--- src/rtl/teclado_pkg.sv ---
// Shared definitions for the matrix-keypad scanner: FSM states, the key-code
// width helper and the 4x4 legend used by downstream input handling.
package teclado_pkg;

    // Scanner FSM states.
    typedef enum logic [1:0] {
        SCAN      = 2'd0,
        DEB_PRESS = 2'd1,
        HOLD      = 2'd2,
        DEB_REL   = 2'd3
    } estado_t;

    // Width of a raw key code for an n_filas x n_cols keypad (at least 1 bit).
    function automatic int key_width(input int n_filas, input int n_cols);
        int n;
        n = n_filas * n_cols;
        if (n <= 2) begin
            return 1;
        end
        return $clog2(n);
    endfunction

    // Raw code (fila*4 + col) to printed symbol on a standard 4x4 keypad.
    localparam logic [7:0] LEYENDA_4X4 [16] = '{
        "1", "2", "3", "A",
        "4", "5", "6", "B",
        "7", "8", "9", "C",
        "*", "0", "#", "D"
    };

    // Symbol lookup for a 4x4 raw code.
    function automatic logic [7:0] leyenda(input logic [3:0] code);
        return LEYENDA_4X4[code];
    endfunction

endpackage

--- src/rtl/fifo_teclas.sv ---
// Generic synchronous FIFO. A push while full is accepted only if a pop
// happens in the same cycle; a pop while empty is ignored. The head entry is
// shown combinationally from the registered read pointer (0 when empty).
module fifo_teclas #(
    parameter int W     = 4,
    parameter int DEPTH = 8,
    localparam int PTR_W = (DEPTH > 1) ? $clog2(DEPTH) : 1,
    localparam int CNT_W = $clog2(DEPTH) + 1
) (
    input  logic             clk,
    input  logic             rst,
    input  logic             push,
    input  logic             pop,
    input  logic [W-1:0]     din,
    output logic [W-1:0]     dout,
    output logic             full,
    output logic             empty,
    output logic [CNT_W-1:0] count
);

    logic [W-1:0]     mem [DEPTH];
    logic [PTR_W-1:0] wr_ptr;
    logic [PTR_W-1:0] rd_ptr;
    logic             push_ok;
    logic             pop_ok;

    assign full    = (count == CNT_W'(DEPTH));
    assign empty   = (count == '0);
    assign pop_ok  = pop && !empty;
    assign push_ok = push && (!full || pop_ok);
    assign dout    = empty ? '0 : mem[rd_ptr];

    // Pointers and occupancy; pointers wrap naturally since DEPTH is a power of two.
    always_ff @(posedge clk) begin
        if (rst) begin
            wr_ptr <= '0;
            rd_ptr <= '0;
            count  <= '0;
        end else begin
            if (push_ok) begin
                wr_ptr <= wr_ptr + PTR_W'(1);
            end
            if (pop_ok) begin
                rd_ptr <= rd_ptr + PTR_W'(1);
            end
            case ({push_ok, pop_ok})
                2'b10:   count <= count + CNT_W'(1);
                2'b01:   count <= count - CNT_W'(1);
                default: count <= count;
            endcase
        end
    end

    // Storage array; contents need no reset because count gates visibility.
    always_ff @(posedge clk) begin
        if (push_ok) begin
            mem[wr_ptr] <= din;
        end
    end

endmodule

--- src/rtl/teclado_escaner_fifo.sv ---
// Matrix-keypad scanner: walks a single low column, synchronises the
// active-low rows, debounces press and release, and queues one code per
// press into a FIFO read through a valid/ready handshake.
//
// Handshake: an entry leaves the FIFO on a rising clk edge where
// tecla_valid && tecla_ready; tecla_code is the head entry while tecla_valid.
module teclado_escaner_fifo
    import teclado_pkg::*;
#(
    parameter int N_FILAS    = 4,
    parameter int N_COLS     = 4,
    parameter int N_DEB      = 18,
    parameter int SCAN_DIV   = 1024,
    parameter int FIFO_DEPTH = 8,
    localparam int KEY_W     = key_width(N_FILAS, N_COLS),
    localparam int CNT_W     = $clog2(FIFO_DEPTH) + 1
) (
    input  logic               clk,
    input  logic               rst,
    input  logic [N_FILAS-1:0] filas,
    output logic [N_COLS-1:0]  columnas,
    output logic [KEY_W-1:0]   tecla_code,
    output logic               tecla_valid,
    input  logic               tecla_ready,
    output logic [CNT_W-1:0]   fifo_count,
    output logic               tecla_presionada,
    output logic               overflow,
    input  logic               clr_overflow
);

    localparam int COL_W = (N_COLS > 1) ? $clog2(N_COLS) : 1;
    localparam int ROW_W = (N_FILAS > 1) ? $clog2(N_FILAS) : 1;
    localparam int DIV_W = (SCAN_DIV > 1) ? $clog2(SCAN_DIV) : 1;
    localparam logic [COL_W-1:0] COL_LAST = COL_W'(N_COLS - 1);
    localparam logic [DIV_W-1:0] DIV_LAST = DIV_W'(SCAN_DIV - 1);
    localparam logic [N_DEB-1:0] DEB_MAX  = {N_DEB{1'b1}};

    // FSM state is kept as a named signal so checkers can bind to it.
    estado_t            estado, estado_n;
    logic [N_FILAS-1:0] filas_m, filas_s;
    logic [N_FILAS-1:0] patron, patron_n;
    logic [COL_W-1:0]   col_idx, col_n;
    logic [DIV_W-1:0]   div_cnt, div_n;
    logic [N_DEB-1:0]   deb_cnt, deb_n;
    logic [ROW_W-1:0]   fila_idx;
    logic [KEY_W-1:0]   codigo;
    logic               push;
    logic               drop;
    logic               fifo_full;
    logic               fifo_empty;

    // Two-flop synchroniser for the asynchronous row inputs (idle = all ones).
    always_ff @(posedge clk) begin
        if (rst) begin
            filas_m <= '1;
            filas_s <= '1;
        end else begin
            filas_m <= filas;
            filas_s <= filas_m;
        end
    end

    // State, column, divider, debounce counter and latched row pattern.
    always_ff @(posedge clk) begin
        if (rst) begin
            estado  <= SCAN;
            col_idx <= '0;
            div_cnt <= '0;
            deb_cnt <= '0;
            patron  <= '1;
        end else begin
            estado  <= estado_n;
            col_idx <= col_n;
            div_cnt <= div_n;
            deb_cnt <= deb_n;
            patron  <= patron_n;
        end
    end

    // Next-state logic: scan, debounce press, hold, debounce release.
    always_comb begin
        estado_n = estado;
        col_n    = col_idx;
        div_n    = div_cnt;
        deb_n    = deb_cnt;
        patron_n = patron;
        push     = 1'b0;
        case (estado)
            SCAN: begin
                if (filas_s != '1) begin
                    patron_n = filas_s;
                    deb_n    = '0;
                    estado_n = DEB_PRESS;
                end else if (div_cnt == DIV_LAST) begin
                    div_n = '0;
                    col_n = (col_idx == COL_LAST) ? '0 : col_idx + COL_W'(1);
                end else begin
                    div_n = div_cnt + DIV_W'(1);
                end
            end
            DEB_PRESS: begin
                if (filas_s == '1) begin
                    estado_n = SCAN;
                end else if (filas_s != patron) begin
                    patron_n = filas_s;
                    deb_n    = '0;
                end else if (deb_cnt == DEB_MAX) begin
                    push     = 1'b1;
                    deb_n    = '0;
                    estado_n = HOLD;
                end else begin
                    deb_n = deb_cnt + N_DEB'(1);
                end
            end
            HOLD: begin
                if (filas_s == '1) begin
                    deb_n    = '0;
                    estado_n = DEB_REL;
                end
            end
            DEB_REL: begin
                if (filas_s != '1) begin
                    estado_n = HOLD;
                end else if (deb_cnt == DEB_MAX) begin
                    estado_n = SCAN;
                    div_n    = '0;
                    col_n    = (col_idx == COL_LAST) ? '0 : col_idx + COL_W'(1);
                end else begin
                    deb_n = deb_cnt + N_DEB'(1);
                end
            end
            default: estado_n = SCAN;
        endcase
    end

    // Lowest low row of the latched pattern wins when several rows are low.
    always_comb begin
        fila_idx = '0;
        for (int i = N_FILAS - 1; i >= 0; i--) begin
            if (!patron[i]) begin
                fila_idx = ROW_W'(i);
            end
        end
    end

    assign codigo = KEY_W'(int'(fila_idx) * N_COLS + int'(col_idx));

    // Exactly one column driven low.
    always_comb begin
        columnas          = '1;
        columnas[col_idx] = 1'b0;
    end

    assign tecla_presionada = (estado == HOLD);
    assign tecla_valid      = !fifo_empty;

    // A confirmed key is lost only if the FIFO is full and nothing leaves it.
    assign drop = push && fifo_full && !tecla_ready;

    // Sticky overflow flag; a new drop takes priority over a clear request.
    always_ff @(posedge clk) begin
        if (rst) begin
            overflow <= 1'b0;
        end else if (drop) begin
            overflow <= 1'b1;
        end else if (clr_overflow) begin
            overflow <= 1'b0;
        end
    end

    fifo_teclas #(
        .W     (KEY_W),
        .DEPTH (FIFO_DEPTH)
    ) u_fifo (
        .clk   (clk),
        .rst   (rst),
        .push  (push),
        .pop   (tecla_ready),
        .din   (codigo),
        .dout  (tecla_code),
        .full  (fifo_full),
        .empty (fifo_empty),
        .count (fifo_count)
    );

endmodule
--- config.mk ---
export PLATFORM = asap7
export DESIGN_NAME = teclado_escaner_fifo
export DESIGN_NICKNAME = d
export VERILOG_FILES = /design/src/rtl/teclado_pkg.sv /design/src/rtl/fifo_teclas.sv /design/src/rtl/teclado_escaner_fifo.sv
export SDC_FILE = /design/constraint.sdc
export NUM_CORES = 1
export LEC_CHECK = 0
export BUFFER_PORTS_ARGS = -buffer_cell BUFx4_ASAP7_75t_R
export CAP_MARGIN = 15
export CORE_MARGIN = 1.5
export CORE_UTILIZATION = 25
export CORNER = WC
export CTS_CLUSTER_SIZE = 24
export DETAILED_ROUTE_END_ITERATION = 7
export GPL_TIMING_DRIVEN = 0
export PLACE_DENSITY = 0.47
export SLEW_MARGIN = 20
export SYNTH_ARGS = -nofsm -noshare
export SYNTH_HDL_FRONTEND = slang
export SYNTH_SLANG_ARGS = --single-unit
--- constraint.sdc ---
# times in ps, capacitances in fF
create_clock -name clk -period 550 [get_ports clk]
set_input_delay 110 -clock clk [delete_from_list [all_inputs] [get_ports clk]]
set_output_delay 110 -clock clk [all_outputs]
set_load 0.5 [all_outputs]
==> results of run 1 <==
how the worst min path moves through the flow:
stage          slack, ps        from  depth (start not counted)          to
3_5_place_dp          69  filas_m[2]                          1  filas_s[2]
2_1_floorplan         67  filas_m[0]                          1  filas_s[0]
5_1_grt               48    filas[1]                          2  filas_m[1]
6_report              57    filas[1]                          2  filas_m[1]
4_1_cts               53    filas[1]                          2  filas_m[1]
3_3_place_gp          69  filas_m[3]                          1  filas_s[3]
cell usage in the layout (no fill, tap or decap), types with 19 or more instances in the layout:
cell	synthesis	routed
BUFx4	1	27
DFFHQNx1	90	90
OR2x2	19	19
BUFx2	26	60
OA211x2	27	27
INVx1	40	40
NAND2x1	81	80
OA21x2	39	39
AND2x2	19	19
AND3x1	23	23
OR3x1	32	31
stage by stage:
step                      utilization [%]  setup WS, ps
final                               30.02        -2.713
after global routing                30.02        -19.85
after CTS                           29.65        -7.870
after detailed placement            27.83        -62.62
after global placement              27.83        -58.94
after floorplan                         -        -28.80
registers in the layout, indices dropped and copies added (netlist names), named ones only:
| signal | cells |
|---|---|
| overflow | 1 |
| estado | 2 |
| u_fifo.mem | 32 |
| u_fifo.count | 4 |
| u_fifo.rd_ptr | 3 |
| filas_s | 4 |
| div_cnt | 10 |
| filas_m | 4 |
| u_fifo.wr_ptr | 3 |
| col_idx | 2 |
| deb_cnt | 18 |
| patron | 4 |
cell usage after synthesis:
library cell  instances  area (um2)
AOI211x1              1      0.1750
BUFx6f                6      0.8748
OA31x2                1      0.2187
AND2x2               19       1.662
AND4x1                3      0.3062
OA211x2              27       3.149
NAND2x1              81       7.086
AOI21x1               2      0.2333
XNOR2x2               7       1.123
NOR3x1                5      0.8019
OR5x2                 2      0.2624
AND5x1                2      0.2333
DFFHQNx1             90       26.24
INVx1                40       1.750
OR3x1                32       2.799
AO21x1               10      0.8748
OR2x2                19       1.662
NOR2x1               12       1.050
FAx1                  1      0.2041
AOI221x1              1      0.2041
OR4x1                12       1.225
OR4x2                 7      0.8165
XOR2x2               12       1.925
OR5x1                 2      0.2333
AND3x1               23       2.012
OAI21x1              12       1.400
OR2x4                 2      0.2333
OA21x2               39       3.980
BUFx4                 1      0.1021
BUFx3                 2      0.1750
NAND3x1               4      0.6415
BUFx5                 1      0.1166
BUFx2                26       1.895
AO221x1               2      0.2916
AO32x1                2      0.2333
cell families (layout without fill, tap and decap cells):
logic type	count (synthesis)	after routing	synth area share [%]
DFF	90	90	39.65
buffers and inverters	76	156	7.423
adders and majority gates	1	1	0.3084
xor gates and xnor gates	19	19	4.604
and+or+nand+nor	225	225	31.76
AOI/OAI and AO/OA	97	97	16.26
power by group:
part           switching, mW  internal [mW]  total (mW)
clock network         0.0509         0.0555       0.106
logic                 0.0610         0.0724       0.134
registers             0.0125          0.164       0.177
cell type report:
type,instances,area (um2),share of cell area (%)
buffer,35,3.412,4.389
clock buffer,14,1.997,2.569
clock inverter,1,0.1166,0.1500
inverter,40,1.750,2.251
multi-input combinational,342,35.12,45.18
sequential,90,26.24,33.76
tap,118,3.441,4.426
timing repair buffer,66,5.657,7.277
worst register-to-register path, delay by kind of cell, from the launching register on:
family / cells / stage delay, ps
buffers and inverters: 2 / 71
AOI/OAI and AO/OA: 1 / 34
DFF: 1 / 90
and+or+nand+nor: 5 / 326
what timing repair did:
item / CTS / global route
cloned: 2 / 0
endpoints found under the setup margin: 41 / 27
setup buffers: 29 / 14
resized for setup: 16 / 1
pin swaps: 26 / 18
layer usage:
| layer | vias up | track usage, % |
|---|---|---|
| M2 | 2433 | 9.810 |
| M4 | 23 | 1.511 |
| M5 | 0 | 0.8483 |
| M3 | 124 | 8.730 |
| M7 | - | 0 |
| M1 | 1862 | - |
| M6 | 0 | 0 |
==> out/summary.log, run 1 <==
INFO  global_routing pin_count_of_the_biggest_net_entering_global_routing=15
INFO  run_status     outcome=finished, violations left
INFO  worst_setup_path cp.buffers_inverters=3
INFO  pwr            power.leakage=1010nW
INFO  route          initialDrtViolationCount=51
INFO  worst_setup_path timing.reg2reg.worst_path_depth=8
INFO  floorplanning  io_pins=23
INFO  logic_synthesis cell_count_after_synthesis=508
INFO  worst_setup_path critPathLaunchType=flip-flop
INFO  clocking       tritoncts=built
INFO  floorplanning  num_rows=59
INFO  logic_synthesis synthesis.area=66.19um2
INFO  timing         finalCritPeriodShare=100.5%
INFO  timing         setup_viol=4
INFO  clocking       cts_inserted_buffers=9
INFO  placement      placed_cell_area=72.05um2
INFO  floorplanning  coreArea=258.9um2
INFO  logic_synthesis synth_cell_types=35
INFO  route          wl_m2=567um
INFO  floorplanning  start_util=25.56%
INFO  route          route.final.wire_length=1292um
INFO  worst_setup_path worstPathCellList=BUFx6f, BUFx6f, OA211x2, OR3x1, AND3x1, BUFx4f
INFO  worst_setup_path cp_slowest_stage_delay=117ps
INFO  layout         final_cells=706
INFO  route          routed-wl-m4=59um
INFO  clocking       clock_latency_of_the_later_clocked_register_in_the_worst_skew_pair=95ps
INFO  global_routing track_usage=4.306%
INFO  logic_synthesis yosys_register_bits=90
INFO  timing         worst_hold_slack=57.17ps
INFO  timing         worst_clock_skew=6.474ps
INFO  pwr            power.density_cell_area=5369mW/mm2
INFO  route          drc_violations_left=0
INFO  run_status     failed_checks=negative setup slack
INFO  worst_setup_path regToRegEndpoint=u_fifo.mem[5][0]
INFO  worst_setup_path setup_slack_of_the_worst_register_to_register_path=9ps
INFO  floorplanning  die_area=371.4um2
INFO  logic_synthesis synthesis.yosys.warnings=1
INFO  placement      finalWeightedCongestion=0.5432
INFO  pwr            fin_total_pwr=417.4uW
INFO  worst_setup_path cp_common_cell=BUFx6f
INFO  worst_setup_path critPathArrivalTime=443ps
INFO  worst_setup_path setup.worst_path.class=flip-flop to primary output
INFO  layout         fillCellCount=1232
INFO  clocking       ctsHtreeMaxLevel=3
INFO  logic_synthesis post_synth_net_total=517
INFO  clocking       cts_root_buf=BUFx4
INFO  clocking       clkTransAtPathRegs=40ps
INFO  timing         rsz0062_at_grt=yes
INFO  timing         timing_hold_violations_final=0
INFO  layout         final_design_area_no_fill=77.74um2
INFO  worst_setup_path endpoint_kind=primary output
INFO  floorplanning  y_dimension_of_the_die=19.27um
INFO  timing         final.setup.tns=-7.137ps
INFO  global_routing vias_in_the_first_global_route=4230
INFO  layout         syn_to_final_growth=17.45%
INFO  clocking       cts_hold_buf=0
INFO  global_routing grt_first_pass_wirelength=2063um
INFO  worst_setup_path critical_path_depth=6
INFO  logic_synthesis post_synth.cell_area_avg=0.1303um2
INFO  route          detailroute.wirelength.m3=648um
INFO  worst_setup_path path_delay_family=flip-flops
INFO  route          wl_per_cell=1.830um
INFO  route          vias=4442
INFO  pwr            largest_vdd_supply_drop=2.929mV
INFO  timing         timing_worst_slew_pin_value=131.5ps
INFO  worst_hold_path hold_path.class=input pin to flip-flop
INFO  placement      numPortBuffers=21
INFO  timing         max_slew_margin=58.90%
INFO  timing         worst_slack=-2.713ps
INFO  worst_setup_path critical-path-slowest-cell=DFFHQNx1
INFO  worst_setup_path regToRegStartpoint=deb_cnt[16]
INFO  floorplanning  horizontal_die_dimension=19.27um
INFO  flow_run       maxCapViolCount=0
INFO  layout         n_antenna_cell=0
INFO  timing         timing.fmax=1.809GHz
INFO  placement      placed_cells=647
INFO  worst_setup_path crit_end=tecla_code[0]
INFO  timing         drv_slew=0
INFO  route          vias_per_cell=6.292
INFO  layout         drive_above_1_share=43.20%
INFO  clocking       cts_sinks=90
INFO  layout         layout.nets=593
INFO  timing         final_period_minus_worst_setup_slack=552.7ps
INFO  route          highest_layer=M5
INFO  placement      hpwl_after_detailed_placement=920.7um
INFO  route          drt_pre_antenna_iters=3
INFO  clocking       cts.path.max_buffers=2
INFO  global_routing grt_overflow_total=0
INFO  worst_setup_path worst-endpoint-required=440ps
INFO  worst_setup_path critical_path.max_fanout=6
INFO  route          post_route_antenna_net_violation_count=0
INFO  logic_synthesis ys_seq_area_share=39.65%
Note: power is estimated with default switching activity, not from simulation.
==> run 2: changes to the inputs <==
--- a/config.mk
+++ b/config.mk
@@ -13,7 +13,7 @@
 export CTS_CLUSTER_SIZE = 24
 export DETAILED_ROUTE_END_ITERATION = 7
 export GPL_TIMING_DRIVEN = 0
-export PLACE_DENSITY = 0.47
+export PLACE_DENSITY_LB_ADDON = 0.25
 export SLEW_MARGIN = 20
 export SYNTH_ARGS = -nofsm -noshare
 export SYNTH_HDL_FRONTEND = slang
==> constraint.sdc (replaced) <==
# times in ps, capacitances in fF
create_clock -name clk -period 710 [get_ports clk]
set_input_delay 142 -clock clk [delete_from_list [all_inputs] [get_ports clk]]
set_output_delay 142 -clock clk [all_outputs]
set_load 0.5 [all_outputs]
==> run 2 against run 1 <==
Net effect:
- the run now ends clean
- critical path type is now flip-flop to flip-flop
- largest cell class unchanged
- first-iteration DRC count increased by 53%
- register-to-register slack improved by 68 ps
- critical endpoint is now u_fifo.count[1]
- clock power decreased by 27%
- die area is the same
- global-route usage decreased by 0.25 points
- sequential share of layout area grew 1.7 points
- sequential power down 23%
- critical path depth is 4 higher
- power is 26% lower
- clock skew increased by 0.10 ps
- highest routed layer unchanged
==> out/summary.log, run 2 (synthesis gave the netlist of run 1 again) <==
INFO  clocking       ctsHtreeMaxLevel=3 [unchanged]
INFO  timing         worst_clock_skew=6.578ps [+0.1041 ps]
INFO  worst_hold_path hold_path.class=flip-flop to flip-flop
INFO  clocking       tritoncts=built
INFO  floorplanning  io_pins=23 [unchanged]
INFO  global_routing vias_in_the_first_global_route=4021 [-4.9%]
INFO  route          drc_violations_left=0 [unchanged]
INFO  placement      numPortBuffers=21 [unchanged]
INFO  clocking       cts_sinks=90 [unchanged]
INFO  worst_setup_path timing.reg2reg.worst_path_depth=10 [+2]
INFO  floorplanning  num_rows=59 [unchanged]
INFO  clocking       clkTransAtPathRegs=41ps [about the same]
INFO  worst_setup_path setup.worst_path.class=flip-flop to flip-flop
INFO  clocking       cts_inserted_buffers=9 [unchanged]
INFO  placement      placed_cells=647 [unchanged]
INFO  timing         final.setup.tns=0ps [+7.137 ps]
INFO  layout         syn_to_final_growth=11.70%
INFO  layout         layout.nets=549 [-7.4%]
INFO  timing         timing_hold_violations_final=0 [unchanged]
INFO  worst_hold_path min_path_cells=1 [-1]
INFO  worst_setup_path worst-endpoint-required=804ps [+364 ps]
INFO  route          vias=4373 [-1.6%]
INFO  route          drt_pre_antenna_iters=4 [+1]
INFO  clocking       clock_latency_of_the_later_clocked_register_in_the_worst_skew_pair=97ps [about the same]
INFO  clocking       cts_root_buf=BUFx4
INFO  placement      finalWeightedCongestion=0.5346 [-1.6%]
INFO  worst_setup_path worstPathCellList=OR4x2, OR3x1, BUFx6f, OR4x2, NAND2x1, FAx1, INVx1, NAND2x1, OA211x2, BUFx2
INFO  floorplanning  start_util=25.56% [unchanged]
INFO  run_status     outcome=completed
INFO  timing         setup_viol=0 [-4]
INFO  worst_setup_path critical-path-slowest-cell=DFFHQNx1
INFO  layout         top_register=u_fifo.mem
INFO  route          wl_per_cell=1.830um [about the same]
INFO  timing         finalCritPeriodShare=89.21%
INFO  layout         fillCellCount=1167 [-5.3%]
INFO  layout         number_of_flip_flops_under_the_largest_register_name=32 [unchanged]
INFO  global_routing track_usage=4.055% [-0.25 points]
INFO  worst_setup_path regToRegEndpoint=u_fifo.count[1]
INFO  pwr            largest_vdd_supply_drop=1.956mV [-33%]
INFO  route          vias_per_cell=6.596 [+4.8%]
INFO  worst_setup_path setup_slack_of_the_worst_register_to_register_path=77ps [+68 ps]
INFO  worst_setup_path crit_end=u_fifo.count[1]
INFO  timing         timing_worst_slew_pin_value=135.7ps [+4.148 ps]
INFO  route          route.final.wire_length=1213um [-6.1%]
INFO  pwr            fin_total_pwr=307.4uW [-26%]
INFO  layout         final_cells=663 [-6.1%]
INFO  floorplanning  coreArea=258.9um2 [unchanged]
INFO  pwr            power.leakage=913.8nW [-9.5%]
INFO  placement      hpwl_after_detailed_placement=905.3um [-1.7%]
INFO  worst_setup_path critPathArrivalTime=728ps [+285 ps]
INFO  worst_setup_path critical_path.max_fanout=10 [+4]
INFO  route          post_route_antenna_net_violation_count=0 [unchanged]
INFO  layout         final_util=28.55% [-1.5 points]
INFO  worst_setup_path regToRegStartpoint=deb_cnt[0]
INFO  route          initialDrtViolationCount=78 [+53%]
INFO  clocking       cts_hold_buf=0 [unchanged]
INFO  timing         drv_slew=0 [unchanged]
INFO  timing         rsz0062_at_grt=no
INFO  worst_setup_path cp_slowest_stage_delay=118ps [about the same]
INFO  global_routing pin_count_of_the_biggest_net_entering_global_routing=15 [unchanged]
INFO  clocking       cts_repair_resize_count=0 [-16]
INFO  layout         layout.cells.most_common_list=90 x DFFHQNx1, 81 x NAND2x1, 40 x INVx1
INFO  layout         layout.cells.most_common=DFFHQNx1
INFO  timing         timing.fmax=1.579GHz
INFO  worst_setup_path endpoint_kind=flip-flop
INFO  clocking       postCtsSetupRepairBufs=0 [-100%]
INFO  global_routing grt_overflow_total=0 [unchanged]
INFO  layout         final_design_area_no_fill=73.94um2 [-4.9%]
INFO  floorplanning  horizontal_die_dimension=19.27um [unchanged]
INFO  placement      placed_cell_area=71.78um2 [-0.38%]
INFO  timing         max_slew_margin=57.61% [-1.3 points]
INFO  floorplanning  y_dimension_of_the_die=19.27um [unchanged]
INFO  flow_run       maxCapViolCount=0 [unchanged]
INFO  timing         final_period_minus_worst_setup_slack=633.4ps
INFO  layout         drive_above_1_share=38.17% [-5.0 points]
INFO  worst_setup_path crit_path_start=deb_cnt[0]
INFO  worst_setup_path critPathLaunchType=flip-flop
INFO  layout         n_antenna_cell=0 [unchanged]
INFO  layout         largestRegisters=u_fifo.mem: 32 flops, deb_cnt: 18 flops, div_cnt: 10 flops
INFO  floorplanning  die_area=371.4um2 [unchanged]
INFO  global_routing grt_first_pass_wirelength=1945um [-5.7%]
INFO  clocking       cts.path.max_buffers=2 [unchanged]
INFO  pwr            power.density_cell_area=4158mW/mm2 [-23%]
-- run 2: cell count changes in the layout (fill, tap and decap cells not counted), sizes merged --
cell	change
BUF	-43
CKINVDC	+1
INV	-1
-- run 2: metal layers --
layer	global-route usage [%]	wire, um	up-vias
M4	1.448	68	24
M5	0.9462	23	0
M1	-	-	1775
M2	9.113	511	2429
M3	8.199	610	145
M7	0	0	-
M6	0	0	0
-- run 2: worst min-delay path by stage --
stage                     startpoint          to  slack [ps]
final                     filas_m[0]  filas_s[0]          69
after global routing      filas_m[1]  filas_s[1]          71
after CTS                 filas_m[0]  filas_s[0]          69
after detailed placement  filas_m[1]  filas_s[1]          69
after global placement    filas_m[1]  filas_s[1]          69
after floorplan           filas_m[0]  filas_s[0]          67
-- run 2: through the flow --
stage,setup WS (ps),hold WS (ps)
floorplan,124.8,67.36
global placement,92.14,69.34
detailed placement,88.34,69.40
CTS,79.67,69.39
global route,59.82,71.34
finish,76.64,68.64
-- run 2: critical path: cells and delay by family, from the launching register on --
kind | cells | cell delay (ps)
AO/OA/AOI/OAI | 1 | 54
adder cells (fa/ha/maj) | 1 | 73
buffers and inverters | 3 | 91
flip-flops | 1 | 118
AND/OR/NAND/NOR | 5 | 292
-- run 2: area by class of cell --
type                       count  area (um2)  share of cell area [%]
buffer                        36       3.164                   4.279
clock buffer                  15       1.837                   2.485
clock inverter                 1      0.3208                  0.4338
inverter                      40       1.750                   2.366
multi-input combinational    342       35.04                   47.39
sequential                    90       26.24                   35.50
tap                          118       3.441                   4.654
timing repair buffer          21       2.143                   2.899
-- run 2: report_power, final --
group / total (mW) / switching (mW) / internal, mW
Combinational: 0.0924 / 0.0433 / 0.0485
Sequential: 0.137 / 0.00991 / 0.127
Clock: 0.0777 / 0.0401 / 0.0376
==> run 3: changes to the inputs <==
--- a/config.mk
+++ b/config.mk
@@ -14,7 +14,10 @@
 export DETAILED_ROUTE_END_ITERATION = 7
 export GPL_TIMING_DRIVEN = 0
 export PLACE_DENSITY_LB_ADDON = 0.25
+export SETUP_SLACK_MARGIN = 20.0
 export SLEW_MARGIN = 20
 export SYNTH_ARGS = -nofsm -noshare
 export SYNTH_HDL_FRONTEND = slang
+export SYNTH_HIERARCHICAL = 1
+export SYNTH_MINIMUM_KEEP_SIZE = 0
 export SYNTH_SLANG_ARGS = --single-unit
==> run 3 against run 2 <==
Net effect:
- first-iteration DRC count up 54%
- combinational power up 2%
- routed wire length up 2.0%
- clock skew up 0.75 ps
- critical path depth rose by 3
- clock-buffer cell count down 3
- critical path type unchanged
- largest cell class unchanged
==> out/summary.log, run 3 <==
INFO  run_status     outcome=completed
INFO  pwr            netSwitchingFraction=30.62% [+0.26 points]
INFO  layout         number_of_flip_flops_under_the_largest_register_name=32 [unchanged]
INFO  layout         top_register=u_fifo/mem
INFO  layout         layout.nets=563 [+2.6%]
INFO  floorplanning  coreArea=255.5um2 [-1.3%]
INFO  route          routed-wl-m4=56um [-18%]
INFO  logic_synthesis synthDominantCellAreaShare=40.71% [+1.1 points]
INFO  layout         n_antenna_cell=0 [unchanged]
INFO  route          wl_per_cell=1.833um [+0.17%]
INFO  pwr            power.density_cell_area=3943mW/mm2 [-5.2%]
INFO  clocking       cts_hold_buf=0 [unchanged]
INFO  global_routing track_usage=4.144% [+0.089 points]
INFO  route          wl_m2=539um [+5.5%]
INFO  route          route.final.wire_length=1237um [+2.0%]
INFO  route          vias_per_cell=6.459 [-2.1%]
INFO  floorplanning  start_util=25.23% [-0.33 points]
INFO  pwr            cell_internal_pwr=199.8uW [-6.3%]
INFO  layout         layout.cells.most_common_list=90 x DFFHQNx1, 52 x INVx1, 44 x NAND2x1
INFO  timing         timing_hold_violations_final=0 [unchanged]
INFO  global_routing pin_count_of_the_biggest_net_entering_global_routing=14 [-1]
INFO  route          detailroute.wirelength.m3=612um [+0.33%]
INFO  floorplanning  die_area=363.2um2 [-2.2%]
INFO  logic_synthesis yosys-top-cells-area=DFFHQNx1 41%, NAND2x1 6.0%, AND3x1 4.9%
INFO  clocking       cts.path.max_buffers=2 [unchanged]
INFO  logic_synthesis synthesis.area=64.46um2 [-2.6%]
INFO  pwr            fin_total_pwr=289.4uW [-5.9%]
INFO  logic_synthesis yosys_register_bits=90 [unchanged]
INFO  timing         setup_viol=0 [unchanged]
INFO  logic_synthesis post_synth_net_total=507 [-1.9%]
INFO  layout         fillCellCount=1167 [unchanged]
INFO  layout         drive_above_1_share=34.47% [-3.7 points]
INFO  worst_setup_path critPathArrivalTime=753ps [+26 ps]
INFO  logic_synthesis ys_seq_area_share=40.71% [+1.1 points]
INFO  global_routing busiest_layer=M2
INFO  timing         final_period_minus_worst_setup_slack=675.9ps [+42.57 ps]
INFO  timing         max_slew_margin=48.39% [-9.2 points]
INFO  global_routing grt_util_m4=1.313% [-0.13 points]
INFO  global_routing vias_in_the_first_global_route=4120 [+2.5%]
INFO  pwr            power.leakage=963.3nW [+5.4%]
INFO  clocking       clkTransAtPathRegs=38ps [-3 ps]
INFO  timing         timing_worst_slew_pin_value=165.1ps [+29.49 ps]
INFO  logic_synthesis synthesis.yosys.warnings=33 [+32]
INFO  logic_synthesis async_flop_share=0% [unchanged]
INFO  clocking       cts_sinks=90 [unchanged]
INFO  route          initialDrtViolationCount=120 [+54%]
INFO  clocking       cts_root_buf=BUFx4
INFO  logic_synthesis synth.largest_area_cell=DFFHQNx1
INFO  placement      numPortBuffers=21 [unchanged]
INFO  layout         footprint_of_the_flip_flops_and_latches=26.24um2 [unchanged]
INFO  route          vias=4360 [-0.30%]
INFO  layout         multi_input_comb_area=33.78um2 [-3.6%]
INFO  timing         final.setup.tns=0ps [unchanged]
INFO  logic_synthesis yosys-top-cells-count=90 x DFFHQNx1, 53 x INVx1, 44 x NAND2x1
INFO  placement      finalWeightedCongestion=0.5289 [-1.1%]
INFO  pwr            power_frac_seq=45.7% [+1.0 points]
INFO  worst_setup_path setup.worst_path.class=flip-flop to flip-flop
INFO  timing         drv_slew=0 [unchanged]
INFO  logic_synthesis post_synth.cell_area_avg=0.1294um2 [-0.67%]
INFO  logic_synthesis cell_count_after_synthesis=498 [-2.0%]
INFO  layout         layout.cells.most_common=DFFHQNx1
INFO  flow_run       maxCapViolCount=0 [unchanged]
INFO  logic_synthesis synth_cell_types=39 [+11%]
INFO  clocking       tritoncts=built
INFO  layout         final_util=28.73% [+0.17 points]
INFO  worst_hold_path hold_path.class=flip-flop to flip-flop
INFO  route          post_route_antenna_net_violation_count=0 [unchanged]
INFO  floorplanning  horizontal_die_dimension=19.06um [-1.1%]
INFO  floorplanning  num_rows=59 [unchanged]
INFO  timing         finalCritPeriodShare=95.20% [+6.0 points]
INFO  floorplanning  io_pins=23 [unchanged]
INFO  global_routing grt_first_pass_wirelength=1969um [+1.2%]
INFO  global_routing globalRoutem3Util=8.282% [+0.082 points]
INFO  pwr            clock_power_share=21.8% [-3.5 points]
INFO  pwr            largest_vdd_supply_drop=1.570mV [-20%]
INFO  worst_setup_path worst-endpoint-required=787ps [-17 ps]
INFO  timing         worst_clock_skew=7.329ps [+0.7506 ps]
INFO  clocking       clock_latency_of_the_later_clocked_register_in_the_worst_skew_pair=96ps [about the same]
INFO  worst_setup_path critPathLaunchType=flip-flop
INFO  timing         worst_hold_slack=67.96ps [-0.6863 ps]
INFO  route          drc_violations_left=0 [unchanged]
INFO  clocking       cts_inserted_buffers=9 [unchanged]
INFO  worst_setup_path endpoint_kind=flip-flop
INFO  timing         rsz0062_at_grt=yes
INFO  layout         largestRegisters=u_fifo/mem: 32 flops, deb_cnt: 18 flops, div_cnt: 10 flops
INFO  logic_synthesis synth_flop_cell=DFFHQNx1
INFO  floorplanning  y_dimension_of_the_die=19.06um [-1.1%]
INFO  layout         syn_to_final_growth=13.87%
INFO  placement      hpwl_after_detailed_placement=904.7um [about the same]
INFO  timing         timing.fmax=1.479GHz [-6.3%]
INFO  pwr            power.switching=88.63uW [-5.0%]
INFO  global_routing use_m2=9.379% [+0.27 points]
INFO  global_routing grt_overflow_total=0 [unchanged]
INFO  pwr            share_comb_of_total_power=32.5% [+2.4 points]
INFO  clocking       ctsHtreeMaxLevel=3 [unchanged]
INFO  worst_setup_path critical_path.max_fanout=5 [-5]
INFO  logic_synthesis cell_with_the_most_instances_after_synthesis=DFFHQNx1
INFO  route          drt_pre_antenna_iters=2 [-2]
run 3: final timing paths:
check / from / end / slack (ps) / cells past startpoint
min: filas_m[2] / filas_s[2] / 68 / 1
min reg2reg: filas_m[2] / filas_s[2] / 68 / 1
max: deb_cnt[1] / u_fifo/count[2] / 34 / 13
max reg2reg: deb_cnt[1] / u_fifo/count[2] / 34 / 13
run 3: layout make-up:
cell class,instances,area share (%)
multi-input cells,330,46.03
repair buffers,45,5.304
flip-flops and latches,90,35.76
well taps,118,4.688
clock buffers,12,1.728
clock inverters,2,0.1986
plain buffers,23,2.841
inverters,55,3.456
run 3: cells by family after synthesis:
| group | share of synthesized area (%) |
|---|---|
| flip-flops | 40.71 |
| XOR/XNOR | 3.483 |
| AO/OA/AOI/OAI | 19.61 |
| AND/OR/NAND/NOR | 29.00 |
| adder cells (fa/ha/maj) | 0.3167 |
| buffers and inverters | 6.876 |
run 3: stage by stage:
stage          cells  setup slack, ps  cell area (um2)
2_1_floorplan    498            4.047            64.56
3_3_place_gp     637           -35.42            70.14
3_5_place_dp     637           -37.64            70.14
4_1_cts          668            22.44            72.86
5_1_grt          675            9.111            73.40
6_report         675            34.07            73.40
run 3: what timing repair did:
| action | 4_1_cts | 5_1_grt |
|---|---|---|
| gates resized for setup | 1 | 2 |
| pin swaps | 5 | 8 |
| setup buffers | 17 | 7 |
| endpoints found under the setup margin | 1 | 1 |
run 3: critical path: stages (launching register included):
cell	delay [ps]
DFFHQNx1	87
OR4x2	77
OR2x2	48
OR5x2	94
NOR2x1	25
BUFx6f	30
INVx6	9
OA211x2	52
BUFx6f	31
FAx1	48
INVx1	23
OR4x1	70
NAND3x1	28
AO21x2	35
run 3: power by group through the flow:
stage / clock, mW / sequential, mW / combinational [mW]
floorplan: 0 / 0.136 / 0.0689
global placement: 0 / 0.137 / 0.0936
detailed placement: 0 / 0.137 / 0.0943
CTS: 0.0643 / 0.132 / 0.0945
global route: 0.0679 / 0.133 / 0.0998
finish: 0.0630 / 0.132 / 0.0940
run 3: routing by layer:
metal | part of all wire (%) | vias to the layer above
M4 | 4.5 | 22
M3 | 49 | 136
M1 | - | 1815
M6 | 0 | 0
M5 | 2.3 | 0
M7 | 0 | -
M2 | 44 | 2387
